### config.mk
export PLATFORM = ihp-sg13g2
export DESIGN_NAME = canyon_input_ctrl
export DESIGN_NICKNAME = d
export VERILOG_FILES = /design/src/rtl/canyon_input_ctrl.sv
export SDC_FILE = /design/constraint.sdc
export NUM_CORES = 1
export LEC_CHECK = 0
export BUFFER_PORTS_ARGS = -buffer_cell sg13g2_buf_4
export CAP_MARGIN = 20
export CORE_ASPECT_RATIO = 0.6
export CORE_UTILIZATION = 52
export DETAILED_ROUTE_END_ITERATION = 12
export HOLD_SLACK_MARGIN = 0.08
export PLACE_DENSITY_LB_ADDON = 0.1
export SYNTH_ARGS = -nofsm -noshare
export SYNTH_HDL_FRONTEND = slang
export SYNTH_SLANG_ARGS = --single-unit
### constraint.sdc
create_clock -name clk_sys -period 3.3 [get_ports clk_sys]
set_clock_uncertainty 0.05 [all_clocks]
set_input_delay 0.33 -clock clk_sys [delete_from_list [all_inputs] [get_ports clk_sys]]
set_output_delay 0.33 -clock clk_sys [all_outputs]
set_load 0.02 [all_outputs]
### src/rtl/canyon_input_ctrl.sv
// Canyon Bomber input front-end: PS/2 key decode, joystick merge and a one-button
// credit sequencer (coin pulse, gap, start pulse). All outputs registered, active-low.
module canyon_input_ctrl #(
  parameter int COIN_CYC  = 240000,
  parameter int GAP_CYC   = 120000,
  parameter int START_CYC = 240000,
  parameter int CNT_W     = 20
) (
  input  logic        clk_sys,
  input  logic        Reset_I,
  input  logic [10:0] ps2_key,
  input  logic [15:0] joystick_0,
  input  logic [15:0] joystick_1,
  output logic        Coin1_O,
  output logic        Coin2_O,
  output logic        Start1_O,
  output logic        Start2_O,
  output logic        Fire1_O,
  output logic        Fire2_O,
  output logic        seq_busy
);

  typedef enum logic [1:0] {
    S_IDLE,
    S_COIN,
    S_GAP,
    S_START
  } state_t;

  localparam logic [CNT_W-1:0] COIN_LAST  = CNT_W'(COIN_CYC - 1);
  localparam logic [CNT_W-1:0] GAP_LAST   = CNT_W'(GAP_CYC - 1);
  localparam logic [CNT_W-1:0] START_LAST = CNT_W'(START_CYC - 1);

  logic r_primed;
  logic r_toggle;
  logic r_k_fire1, r_k_fire2, r_k_play1, r_k_play2;
  logic r_k_start1, r_k_start2, r_k_coin1, r_k_coin2;
  logic r_p1_q, r_p2_q;
  logic r_player;
  logic [CNT_W-1:0] r_cnt;
  state_t r_state;

  logic w_event;
  logic w_p1, w_p2, w_p1_edge, w_p2_edge;
  logic w_seq_coin, w_seq_start;
  logic w_player_nxt;
  logic [CNT_W-1:0] w_cnt_nxt;
  state_t w_state_nxt;
  logic w_unused_js;

  assign w_unused_js = &{1'b0, joystick_0[15:6], joystick_0[3:0],
                         joystick_1[15:6], joystick_1[3:0]};

  // Decode is held off for one cycle after reset so a stale toggle never looks like an event.
  assign w_event = r_primed & (ps2_key[10] ^ r_toggle);

  always_ff @(posedge clk_sys or negedge Reset_I) begin
    if (!Reset_I) begin
      r_primed <= 1'b0;
      r_toggle <= 1'b0;
    end else begin
      r_primed <= 1'b1;
      r_toggle <= ps2_key[10];
    end
  end

  always_ff @(posedge clk_sys or negedge Reset_I) begin
    if (!Reset_I) begin
      r_k_fire1  <= 1'b0;
      r_k_fire2  <= 1'b0;
      r_k_play1  <= 1'b0;
      r_k_play2  <= 1'b0;
      r_k_start1 <= 1'b0;
      r_k_start2 <= 1'b0;
      r_k_coin1  <= 1'b0;
      r_k_coin2  <= 1'b0;
    end else if (w_event) begin
      case (ps2_key[8:0])
        9'h029, 9'h014: r_k_fire1  <= ps2_key[9];
        9'h01C:         r_k_fire2  <= ps2_key[9];
        9'h005:         r_k_play1  <= ps2_key[9];
        9'h006:         r_k_play2  <= ps2_key[9];
        9'h016:         r_k_start1 <= ps2_key[9];
        9'h01E:         r_k_start2 <= ps2_key[9];
        9'h02E:         r_k_coin1  <= ps2_key[9];
        9'h036:         r_k_coin2  <= ps2_key[9];
        default:        ;
      endcase
    end
  end

  assign w_p1      = r_k_play1 | joystick_0[5];
  assign w_p2      = r_k_play2 | joystick_1[5];
  assign w_p1_edge = w_p1 & ~r_p1_q;
  assign w_p2_edge = w_p2 & ~r_p2_q;

  always_ff @(posedge clk_sys or negedge Reset_I) begin
    if (!Reset_I) begin
      r_p1_q <= 1'b0;
      r_p2_q <= 1'b0;
    end else begin
      r_p1_q <= w_p1;
      r_p2_q <= w_p2;
    end
  end

  always_ff @(posedge clk_sys or negedge Reset_I) begin
    if (!Reset_I) begin
      r_state  <= S_IDLE;
      r_cnt    <= '0;
      r_player <= 1'b0;
    end else begin
      r_state  <= w_state_nxt;
      r_cnt    <= w_cnt_nxt;
      r_player <= w_player_nxt;
    end
  end

  // r_player: 0 = player 1, 1 = player 2. Play edges outside IDLE are dropped.
  always_comb begin
    w_state_nxt  = r_state;
    w_cnt_nxt    = r_cnt;
    w_player_nxt = r_player;
    w_seq_coin   = 1'b0;
    w_seq_start  = 1'b0;
    case (r_state)
      S_IDLE: begin
        if (w_p1_edge || w_p2_edge) begin
          w_player_nxt = ~w_p1_edge;
          w_cnt_nxt    = '0;
          w_state_nxt  = S_COIN;
        end
      end
      S_COIN: begin
        w_seq_coin = 1'b1;
        if (r_cnt == COIN_LAST) begin
          w_cnt_nxt   = '0;
          w_state_nxt = S_GAP;
        end else begin
          w_cnt_nxt = r_cnt + 1'b1;
        end
      end
      S_GAP: begin
        if (r_cnt == GAP_LAST) begin
          w_cnt_nxt   = '0;
          w_state_nxt = S_START;
        end else begin
          w_cnt_nxt = r_cnt + 1'b1;
        end
      end
      S_START: begin
        w_seq_start = 1'b1;
        if (r_cnt == START_LAST) begin
          w_cnt_nxt   = '0;
          w_state_nxt = S_IDLE;
        end else begin
          w_cnt_nxt = r_cnt + 1'b1;
        end
      end
      default: begin
        w_cnt_nxt   = '0;
        w_state_nxt = S_IDLE;
      end
    endcase
  end

  always_ff @(posedge clk_sys or negedge Reset_I) begin
    if (!Reset_I) begin
      Coin1_O  <= 1'b1;
      Coin2_O  <= 1'b1;
      Start1_O <= 1'b1;
      Start2_O <= 1'b1;
      Fire1_O  <= 1'b1;
      Fire2_O  <= 1'b1;
      seq_busy <= 1'b0;
    end else begin
      Coin1_O  <= ~(w_seq_coin | r_k_coin1);
      Coin2_O  <= ~(w_seq_coin | r_k_coin2);
      Start1_O <= ~((w_seq_start & ~r_player) | r_k_start1);
      Start2_O <= ~((w_seq_start & r_player) | r_k_start2);
      Fire1_O  <= ~(r_k_fire1 | joystick_0[4]);
      Fire2_O  <= ~(r_k_fire2 | joystick_1[4]);
      seq_busy <= (r_state != S_IDLE);
    end
  end

endmodule

==> results of run 1 <==
==> cells by family after synthesis <==
family,synth area share (%)
xor+xnor,3.00
other cells,0.188
buf+inv,4.22
compound gates,10.0
flops,53.2
simple gates,25.6
mux,3.75
==> cell usage in the layout, fill, tap and decap left out, types with 5 or more instances in the layout <==
master / netlist / routed
buf_4: 1 / 32
or2_1: 7 / 7
buf_1: 2 / 12
a21oi_1: 8 / 8
inv_1: 20 / 26
nand2_1: 14 / 14
mux2_1: 8 / 8
nand3b_1: 6 / 6
o21ai_1: 16 / 16
nand3_1: 7 / 7
nor2_1: 15 / 15
nand2b_1: 10 / 10
nand4_1: 8 / 8
a221oi_1: 6 / 6
nor3_1: 10 / 10
dfrbpq_1: 42 / 42
xnor2_1: 5 / 5
nor4_1: 9 / 9
==> layout make-up <==
| cell class | instances | area (µm²) |
|---|---|---|
| Sequential cell | 42 | 2060 |
| Clock buffer | 9 | 131 |
| Tie cell | 1 | 7.26 |
| Timing Repair Buffer | 35 | 421 |
| Inverter | 21 | 116 |
| Clock inverter | 6 | 32.7 |
| Fill cell | 378 | 2720 |
| Multi-Input combinational cell | 157 | 1640 |
==> where the power goes <==
part           switching, mW  internal, mW  total, mW
sequential           0.00104         0.666      0.667
clock                  0.116         0.106      0.222
combinational         0.0168        0.0159     0.0327
total                  0.134         0.787      0.922
==> worst paths after layout <==
path,to,startpoint,cells past startpoint,slack (ns)
max,r_cnt[12]$_DFFE_PN0P_,r_state[0]$_DFFE_PN0P_,7,1.64
min,r_toggle$_DFF_PN0_,ps2_key[10],1,0.15
max reg2reg,r_cnt[12]$_DFFE_PN0P_,r_state[0]$_DFFE_PN0P_,7,1.64
min reg2reg,Coin2_O$_DFF_PN1_,r_k_coin2$_DFFE_PN0P_,1,0.24
max in group asynchronous,r_p1_q$_DFF_PN0_,Reset_I,3,2.41
min in group asynchronous,r_cnt[18]$_DFFE_PN0P_,Reset_I,1,0.24
==> per-stage QoR <==
step | area (µm²) | std cells | hold WS, ns | total power, mW | setup WS, ns
floorplan | 3870 | 226 | 0.213 | 0.683 | 2.06
global placement | 4240 | 256 | 0.227 | 0.707 | 1.66
detailed placement | 4240 | 256 | 0.231 | 0.708 | 1.64
CTS | 4400 | 271 | 0.135 | 0.929 | 1.66
global route | 4400 | 271 | 0.115 | 0.957 | 1.45
finish | 4400 | 271 | 0.147 | 0.922 | 1.64
==> per-layer routing <==
metal,global-route usage (%),share of wire (%),vias to the layer above
Metal5,0,0,-
Metal4,0,0.62,0
Metal3,11.9,52,13
Metal2,13.9,47,762
Metal1,-,-,911
==> summary.txt, run 1 <==
Run status
  • Status: complete, no violations

Worst setup path
  • CP required: 3.34 ns
  • Crit path cell chain: nor2_1 > inv_2 > a221oi_1 > buf_1 > and2_1 > o21ai_1 > a221oi_1
  • Slowest stage delay, CP: 0.29 ns
  • Slowest-stage cell, CP: a221oi_1
  • Most used cell, CP: a221oi_1
  • CP top delay family: compound AO/OA/AOI/OAI gates
  • CP max FO: 8
  • Crit start category: flop
  • Critical Path AT: 1.70 ns
  • CP bufs+invs: 2
  • Setup CP Type: reg -> reg
  • Crit path capture type: flop

Route
  • DRT antenna net count: 0
  • DRC: 0
  • DR vias/cell: 6.22
  • Metal4 WL post-DR: 40 µm
  • Drt initial violations: 88
  • WL/cell: 23.7 µm
  • Metal3 WL post-DR: 3340 µm
  • Pre-Repair DR Iteration Count: 4
  • Vias: 1,686
  • Total routed wirelength: 6420 µm
  • WL Metal2: 3040 µm

STA
  • RSZ-0062 raised after global routing: false
  • Fmax: 602 MHz
  • Setup TNS Final: 0 ns
  • Setup Viol. Count Final: 0
  • Final min period: 1.66 ns
  • Slew Limit Fails: 0
  • Period utilisation layout: 50.4%
  • Slew headroom: 83.1%
  • Least-Margin Pin Slew: 0.423 ns
  • Hold Violations, Final: 0
  • Pins over their fanout limit: 0

Cells and area
  • Share of cells above drive strength 1: 12.9%
  • Biggest register: r_cnt
  • Core Util, Final: 61.8%
  • Regs by FF count: r_cnt: 20 flops, r_state: 2 flops
  • Final nets: 312
  • Area growth, synth to finish: 13.9%
  • Max FFs per register: 20
  • Antenna fix cells: 0

Power
  • Pleak: 191 nW
  • IR Drop Worst-Case VDD: 2.21 mV
  • Pwr dens: 209 mW/mm²

Clock tree
  • CTS sink count: 42
  • CTS Root Cell: buf_4
  • # Post-CTS Setup Buffers: 0
  • Max Root-Sink Buffers: 2
  • CTS Buf Count: 9
  • Clk slew on worst S/H paths: 0.04 ns
  • PostCTS Resize Cnt: 0
  • H-tree lvl count: 3
  • CTS Hold Bufs: 0
  • CTS tree: done
  • Skew-Pair Late Insertion Delay: 0.23 ns

Yosys
  • Netlist cell types: 32
  • Commonest cells in the netlist: 42 x dfrbpq_1, 20 x inv_1, 16 x o21ai_1
  • Largest cells by area after synthesis: dfrbpq_1 53%, mux2_1 3.8%, o21ai_1 3.8%, inv_1 2.8%, nor2_1 2.8%
  • Top_reg_cell synth: dfrbpq_1
  • Syn Std Cell Area: 0.00387 mm²
  • Yosys warnings: 1
  • Yosys top cell area share: 53.2%
  • Mapped Cells: 226
  • Mapped Avg Cell Area: 17.1 µm²
  • Synth area leader: dfrbpq_1
  • Sequential-to-total area share from yosys stat: 53.2%
  • Yosys reg bits: 42
  • Top-count cell post-synth: dfrbpq_1
  • Post-Syn Nets: 271

Place
  • Placer Congestion: 0.470
  • Post-DP HPWL: 4860 µm
  • Number of port buffers: 23

Global routing
  • Largest net degree at the start of global routing: 9
  • Vias in the first global route: 1,884
  • Remaining Overflow, GRT: 0
  • First-pass GRT wire length: 11,100 µm
  • Initial antenna violation count: 0
  • GRT Util Overall: 6.42%

Floorplanning
  • Placeable Area: 0.00713 mm²
  • Ports: 52
  • Tap cells: 0
  • Row cnt: 17
  • Die H: 102 µm
  • Initial core utilization: 54.3%
  • Die width: 146 µm
  • Die area: 0.0149 mm²

Job
  • Number of max-cap violations: 0

Hold path
  • Worst hold path class: in -> reg
No activity file was read; power rests on OpenSTA's default activity.
==> run 2, diff against run 1 <==
Clock period 3.3 ns to 1.6 ns, I/O delays scaled along.
==> summary.txt, run 2 (synthesis results as in run 1) <==
Cells and area
  • Max FFs per register: 20 (unchanged)
  • Share of cells above drive strength 1: 12.9% (+0.035 points)
  • Design area: 0.00448 mm² (+1.8%)
  • Antenna fix cells: 0 (unchanged)
  • Area growth, synth to finish: 16.0%
  • Commonest non-fill, non-tap cell in the layout: dfrbpq_1
  • Final Non-Filler Cells: 278 (+2.6%)
  • Biggest register: r_cnt
  • Commonest non-fill, non-tap cells in the layout: 42 x dfrbpq_1, 32 x buf_4, 26 x inv_1
  • Final nets: 319 (+2.2%)
  • Regs by FF count: r_cnt: 20 flops, r_state: 2 flops
  • Core Util, Final: 62.9% (+1.1 points)

Hold path
  • Worst hold path class: in -> async

Place
  • Post-place setup slack: 0.235 ns (-1.40 ns)
  • Post-DP HPWL: 4940 µm (+1.5%)
  • Placed cells: 260 (+1.6%)
  • Area post-placement: 0.00427 mm² (+0.73%)
  • Placer Congestion: 0.457 (-2.8%)
  • Number of port buffers: 23 (unchanged)

Floorplanning
  • Die area: 0.0149 mm² (unchanged)
  • Initial core utilization: 54.3% (unchanged)
  • Placeable Area: 0.00713 mm² (unchanged)
  • Row cnt: 17 (unchanged)
  • Die width: 146 µm (unchanged)
  • Ports: 52 (unchanged)
  • Tap cells: 0 (unchanged)
  • Die H: 102 µm (unchanged)

STA
  • Setup Viol. Count Final: 0 (unchanged)
  • Fmax: 699 MHz
  • Final min period: 1.43 ns
  • Setup TNS Final: 0 ns (unchanged)
  • Hold Violations, Final: 0 (unchanged)
  • Worst hold margin: 0.0985 ns (-0.0487 ns)
  • Least-Margin Pin Slew: 0.304 ns (-0.119 ns)
  • Slew Limit Fails: 0 (unchanged)
  • RSZ-0062 raised after global routing: false
  • Setup WS post-layout: 0.169 ns (-1.47 ns)
  • Pins over their fanout limit: 0 (unchanged)
  • Slew headroom: 87.9% (+4.7 points)
  • Period utilisation layout: 89.4%

Power
  • IR Drop Worst-Case VDD: 4.53 mV (+100%)
  • Pwr dens: 424 mW/mm² (+100%)
  • Design Power: 1.90 mW (+110%)
  • Pleak: 190 nW (-0.54%)

Global routing
  • First-pass GRT wire length: 10,800 µm (-2.5%)
  • Initial antenna violation count: 0 (unchanged)
  • GRT Util Overall: 6.26% (-0.16 points)
  • Largest net degree at the start of global routing: 9 (unchanged)
  • Vias in the first global route: 1,816 (-3.6%)
  • Remaining Overflow, GRT: 0 (unchanged)

Clock tree
  • Max Root-Sink Buffers: 2 (unchanged)
  • Skew-Pair Late Insertion Delay: 0.23 ns (about the same)
  • CTS Root Cell: buf_4
  • H-tree lvl count: 3 (unchanged)
  • CTS sink count: 42 (unchanged)
  • CTS Buf Count: 9 (unchanged)
  • # Post-CTS Setup Buffers: 0 (unchanged)
  • CTS tree: done
  • Clk slew on worst S/H paths: 0.04 ns (about the same)

Worst setup path
  • CP max FO: 3 (-5)
  • Crit start category: primary input
  • Crit path capture type: flop
  • Setup CP Type: in -> reg
  • CP required: 1.66 ns (-1.68 ns)
  • Critical Path AT: 1.49 ns (-0.21 ns)

Route
  • DRT antenna net count: 0 (unchanged)
  • WL Metal2: 3170 µm (+4.4%)
  • DR vias/cell: 6.16 (-1.0%)
  • Pre-Repair DR Iteration Count: 4 (unchanged)
  • Metal4 WL post-DR: 26 µm (-35%)
  • Total routed wirelength: 6510 µm (+1.4%)
  • WL/cell: 23.4 µm (-1.2%)
  • Drt initial violations: 125 (+42%)
  • Vias: 1,712 (+1.5%)
  • Metal3 WL post-DR: 3310 µm (-0.99%)
  • DRC: 0 (unchanged)

Job
  • Number of max-cap violations: 0 (unchanged)

Run status
  • Status: complete, no violations
[run 2: cell type report]
type                       instances  area, µm²
clock buffer                       9        131
clock inverter                     6       32.7
fill                             366       2640
inverter                          21        116
multi-input combinational        157       1640
sequential                        42       2060
tie                                1       7.26
timing repair buffer              42        501
[run 2: layer usage]
layer / part of all wire [%] / global-route usage (%) / vias up
Metal5: 0 / 0 / -
Metal4: 0.40 / 0 / 0
Metal3: 51 / 11.6 / 12
Metal2: 49 / 13.6 / 774
Metal1: - / - / 926
[run 2: path summary, 6_finish.rpt]
kind | start | to | slack (ns) | cells past startpoint
setup / recovery | ps2_key[10] | r_k_coin2$_DFFE_PN0P_ | 0.17 | 7
hold / removal | Reset_I | r_p2_q$_DFF_PN0_ | 0.1 | 1
setup reg to reg | r_cnt[8]$_DFFE_PN0P_ | r_cnt[17]$_DFFE_PN0P_ | 0.23 | 5
hold reg to reg | r_k_coin1$_DFFE_PN0P_ | Coin1_O$_DFF_PN1_ | 0.24 | 1
max in group asynchronous | Reset_I | r_player$_DFFE_PN0P_ | 1.10 | 2
min in group clk_sys | joystick_1[5] | r_p2_q$_DFF_PN0_ | 0.10 | 2
[run 2: critical path: stages]
cell,delay (ns)
dlygate4sd3_1,0.35
buf_4,0.09
xor2_1,0.11
nand4_1,0.22
nor3_1,0.20
nand4_1,0.20
mux2_1,0.16
[run 2: where the power goes]
group          internal [mW]  switching (mW)
sequential              1.37         0.00205
combinational         0.0363          0.0356
clock                  0.218           0.237
[run 2: timing repair]
| action | in CTS | in global routing |
|---|---|---|
| endpoints found under the hold margin | 3 | 0 |
| hold buffers | 3 | 0 |
| setup endpoints to repair | 0 | 0 |
| gates resized for setup | 0 | 0 |
==> run 3, diff against run 2 <==
Settings changed: PLACE_DENSITY_LB_ADDON 0.1 to 0.2.
==> summary.txt, run 3 (synthesis results as in run 1) <==
Floorplanning
  • Die area: 0.0149 mm² (unchanged)
  • Die width: 146 µm (unchanged)
  • Die H: 102 µm (unchanged)
  • Placeable Area: 0.00713 mm² (unchanged)
  • Ports: 52 (unchanged)
  • Row cnt: 17 (unchanged)
  • Tap cells: 0 (unchanged)
  • Initial core utilization: 54.3% (unchanged)

Route
  • DR vias/cell: 6.30 (+2.4%)
  • Pre-Repair DR Iteration Count: 4 (unchanged)
  • DRT antenna net count: 0 (unchanged)
  • Vias: 1,759 (+2.7%)
  • DRC: 0 (unchanged)
  • WL/cell: 23.9 µm (+2.0%)
  • Drt initial violations: 106 (-15%)
  • Total routed wirelength: 6660 µm (+2.3%)

Global routing
  • Largest net degree at the start of global routing: 9 (unchanged)
  • First-pass GRT wire length: 11,100 µm (+3.0%)
  • Initial antenna violation count: 0 (unchanged)
  • GRT Util Overall: 6.56% (+0.29 points)
  • Remaining Overflow, GRT: 0 (unchanged)
  • Vias in the first global route: 1,883 (+3.7%)

Cells and area
  • Design area: 0.00450 mm² (+0.40%)
  • Final nets: 320 (+0.31%)
  • Regs by FF count: r_cnt: 20 flops, r_state: 2 flops
  • Commonest non-fill, non-tap cell in the layout: dfrbpq_1
  • Share of cells above drive strength 1: 13.3% (+0.31 points)
  • Commonest non-fill, non-tap cells in the layout: 42 x dfrbpq_1, 32 x buf_4, 26 x inv_1
  • Max FFs per register: 20 (unchanged)
  • Biggest register: r_cnt
  • Area growth, synth to finish: 16.4%
  • Antenna fix cells: 0 (unchanged)

STA
  • Hold Violations, Final: 0 (unchanged)
  • Period utilisation layout: 91.5% (+2.1 points)
  • Final min period: 1.46 ns (+0.0337 ns)
  • Least-Margin Pin Slew: 0.293 ns (-0.0106 ns)
  • RSZ-0062 raised after global routing: false
  • Slew headroom: 88.3% (+0.42 points)
  • Pins over their fanout limit: 0 (unchanged)
  • Fmax: 683 MHz (-2.3%)
  • Slew Limit Fails: 0 (unchanged)
  • Setup Viol. Count Final: 0 (unchanged)
  • Setup TNS Final: 0 ns (unchanged)

Clock tree
  • CTS Root Cell: buf_4
  • CTS Buf Count: 9 (unchanged)
  • H-tree lvl count: 3 (unchanged)
  • CTS sink count: 42 (unchanged)
  • Clk slew on worst S/H paths: 0.04 ns (about the same)
  • Skew-Pair Late Insertion Delay: 0.22 ns (about the same)
  • Max Root-Sink Buffers: 2 (unchanged)
  • # Post-CTS Setup Buffers: 0 (unchanged)
  • CTS tree: done

Worst setup path
  • Slowest-stage cell, CP: dlygate4sd3_1
  • CP required: 1.66 ns (about the same)
  • CP max FO: 3 (unchanged)
  • CP top delay family: simple AND/OR/NAND/NOR gates
  • CP bufs+invs: 2 (unchanged)
  • Crit start category: primary input
  • Origin of the worst setup path: ps2_key[10]
  • Slowest stage delay, CP: 0.35 ns (about the same)
  • Most used cell, CP: nand4_1
  • Origin of the critical flop-to-flop path: r_cnt[6]$_DFFE_PN0P_
  • Crit path capture type: flop
  • Setup CP Type: in -> reg
  • Critical Path AT: 1.52 ns (+0.03 ns)
  • Crit path cell chain: dlygate4sd3_1 > buf_4 > xor2_1 > nand4_1 > nor3_1 > nand4_1 > mux2_1

Hold path
  • Worst hold path class: in -> reg
  • Beginning of the worst hold path: joystick_1[5]

Place
  • Number of port buffers: 23 (unchanged)
  • Placer Congestion: 0.461 (+0.90%)
  • Area post-placement: 0.00427 mm² (about the same)
  • Post-DP HPWL: 5110 µm (+3.4%)

Power
  • Pleak: 188 nW (-0.78%)
  • IR Drop Worst-Case VDD: 3.66 mV (-19%)
  • Pwr dens: 422 mW/mm² (-0.42%)

Job
  • Number of max-cap violations: 0 (unchanged)

Run status
  • Status: complete, no violations
[run 3: cell count changes in the layout (fill, tap and decap cells not counted)]
cell,before,now
buf_1,15,14
buf_2,1,2
dlygate4sd3_1,3,4
[run 3: repair_timing]
item                                    CTS  global route
endpoints found under the setup margin    0             0
gates resized for setup                   0             0
hold endpoints to repair                  3             2
hold buffers                              3             1
[run 3: worst paths after layout]
path	slack, ns	to	cells after the start
max reg2reg	0.20	r_cnt[17]$_DFFE_PN0P_	5
min	0.10	r_p2_q$_DFF_PN0_	2
min reg2reg	0.24	Coin2_O$_DFF_PN1_	1
max in group asynchronous	0.59	r_cnt[10]$_DFFE_PN0P_	4
max	0.14	r_k_coin2$_DFFE_PN0P_	7
min in group asynchronous	0.47	r_state[0]$_DFFE_PN0P_	2
[run 3: through the flow]
step,setup WS [ns],instances,util (%),hold slack [ns],power (mW)
final,0.135,279,63.2,0.105,1.90
after global routing,0.0297,279,63.2,0.0828,1.96
after CTS,0.133,278,62.9,0.0893,1.91
after detailed placement,0.223,260,60.0,0.208,1.46
after global placement,0.256,260,60.0,0.209,1.46
after floorplan,0.362,226,-,0.142,1.41
[run 3: cell type report]
| class | instances | area [µm²] |
|---|---|---|
| fillers | 362 | 2620 |
| flip-flops and latches | 42 | 2060 |
| multi-input cells | 157 | 1640 |
| repair buffers | 43 | 519 |
| clock buffers | 9 | 131 |
| inverters | 21 | 116 |
| clock inverters | 6 | 32.7 |
| tie cells | 1 | 7.26 |
[run 3: layer usage]
layer,routed length [µm],up-vias,GRT usage [%]
Metal2,3140,795,14.6
Metal1,-,935,-
Metal3,3390,29,11.9
Metal5,0,-,0
Metal4,134,0,0
[run 3: report_power, final]
group / internal, mW / total (mW) / switching [mW]
Combinational: 0.0380 / 0.0732 / 0.0352
Clock: 0.218 / 0.452 / 0.235
Sequential: 1.37 / 1.38 / 0.00229
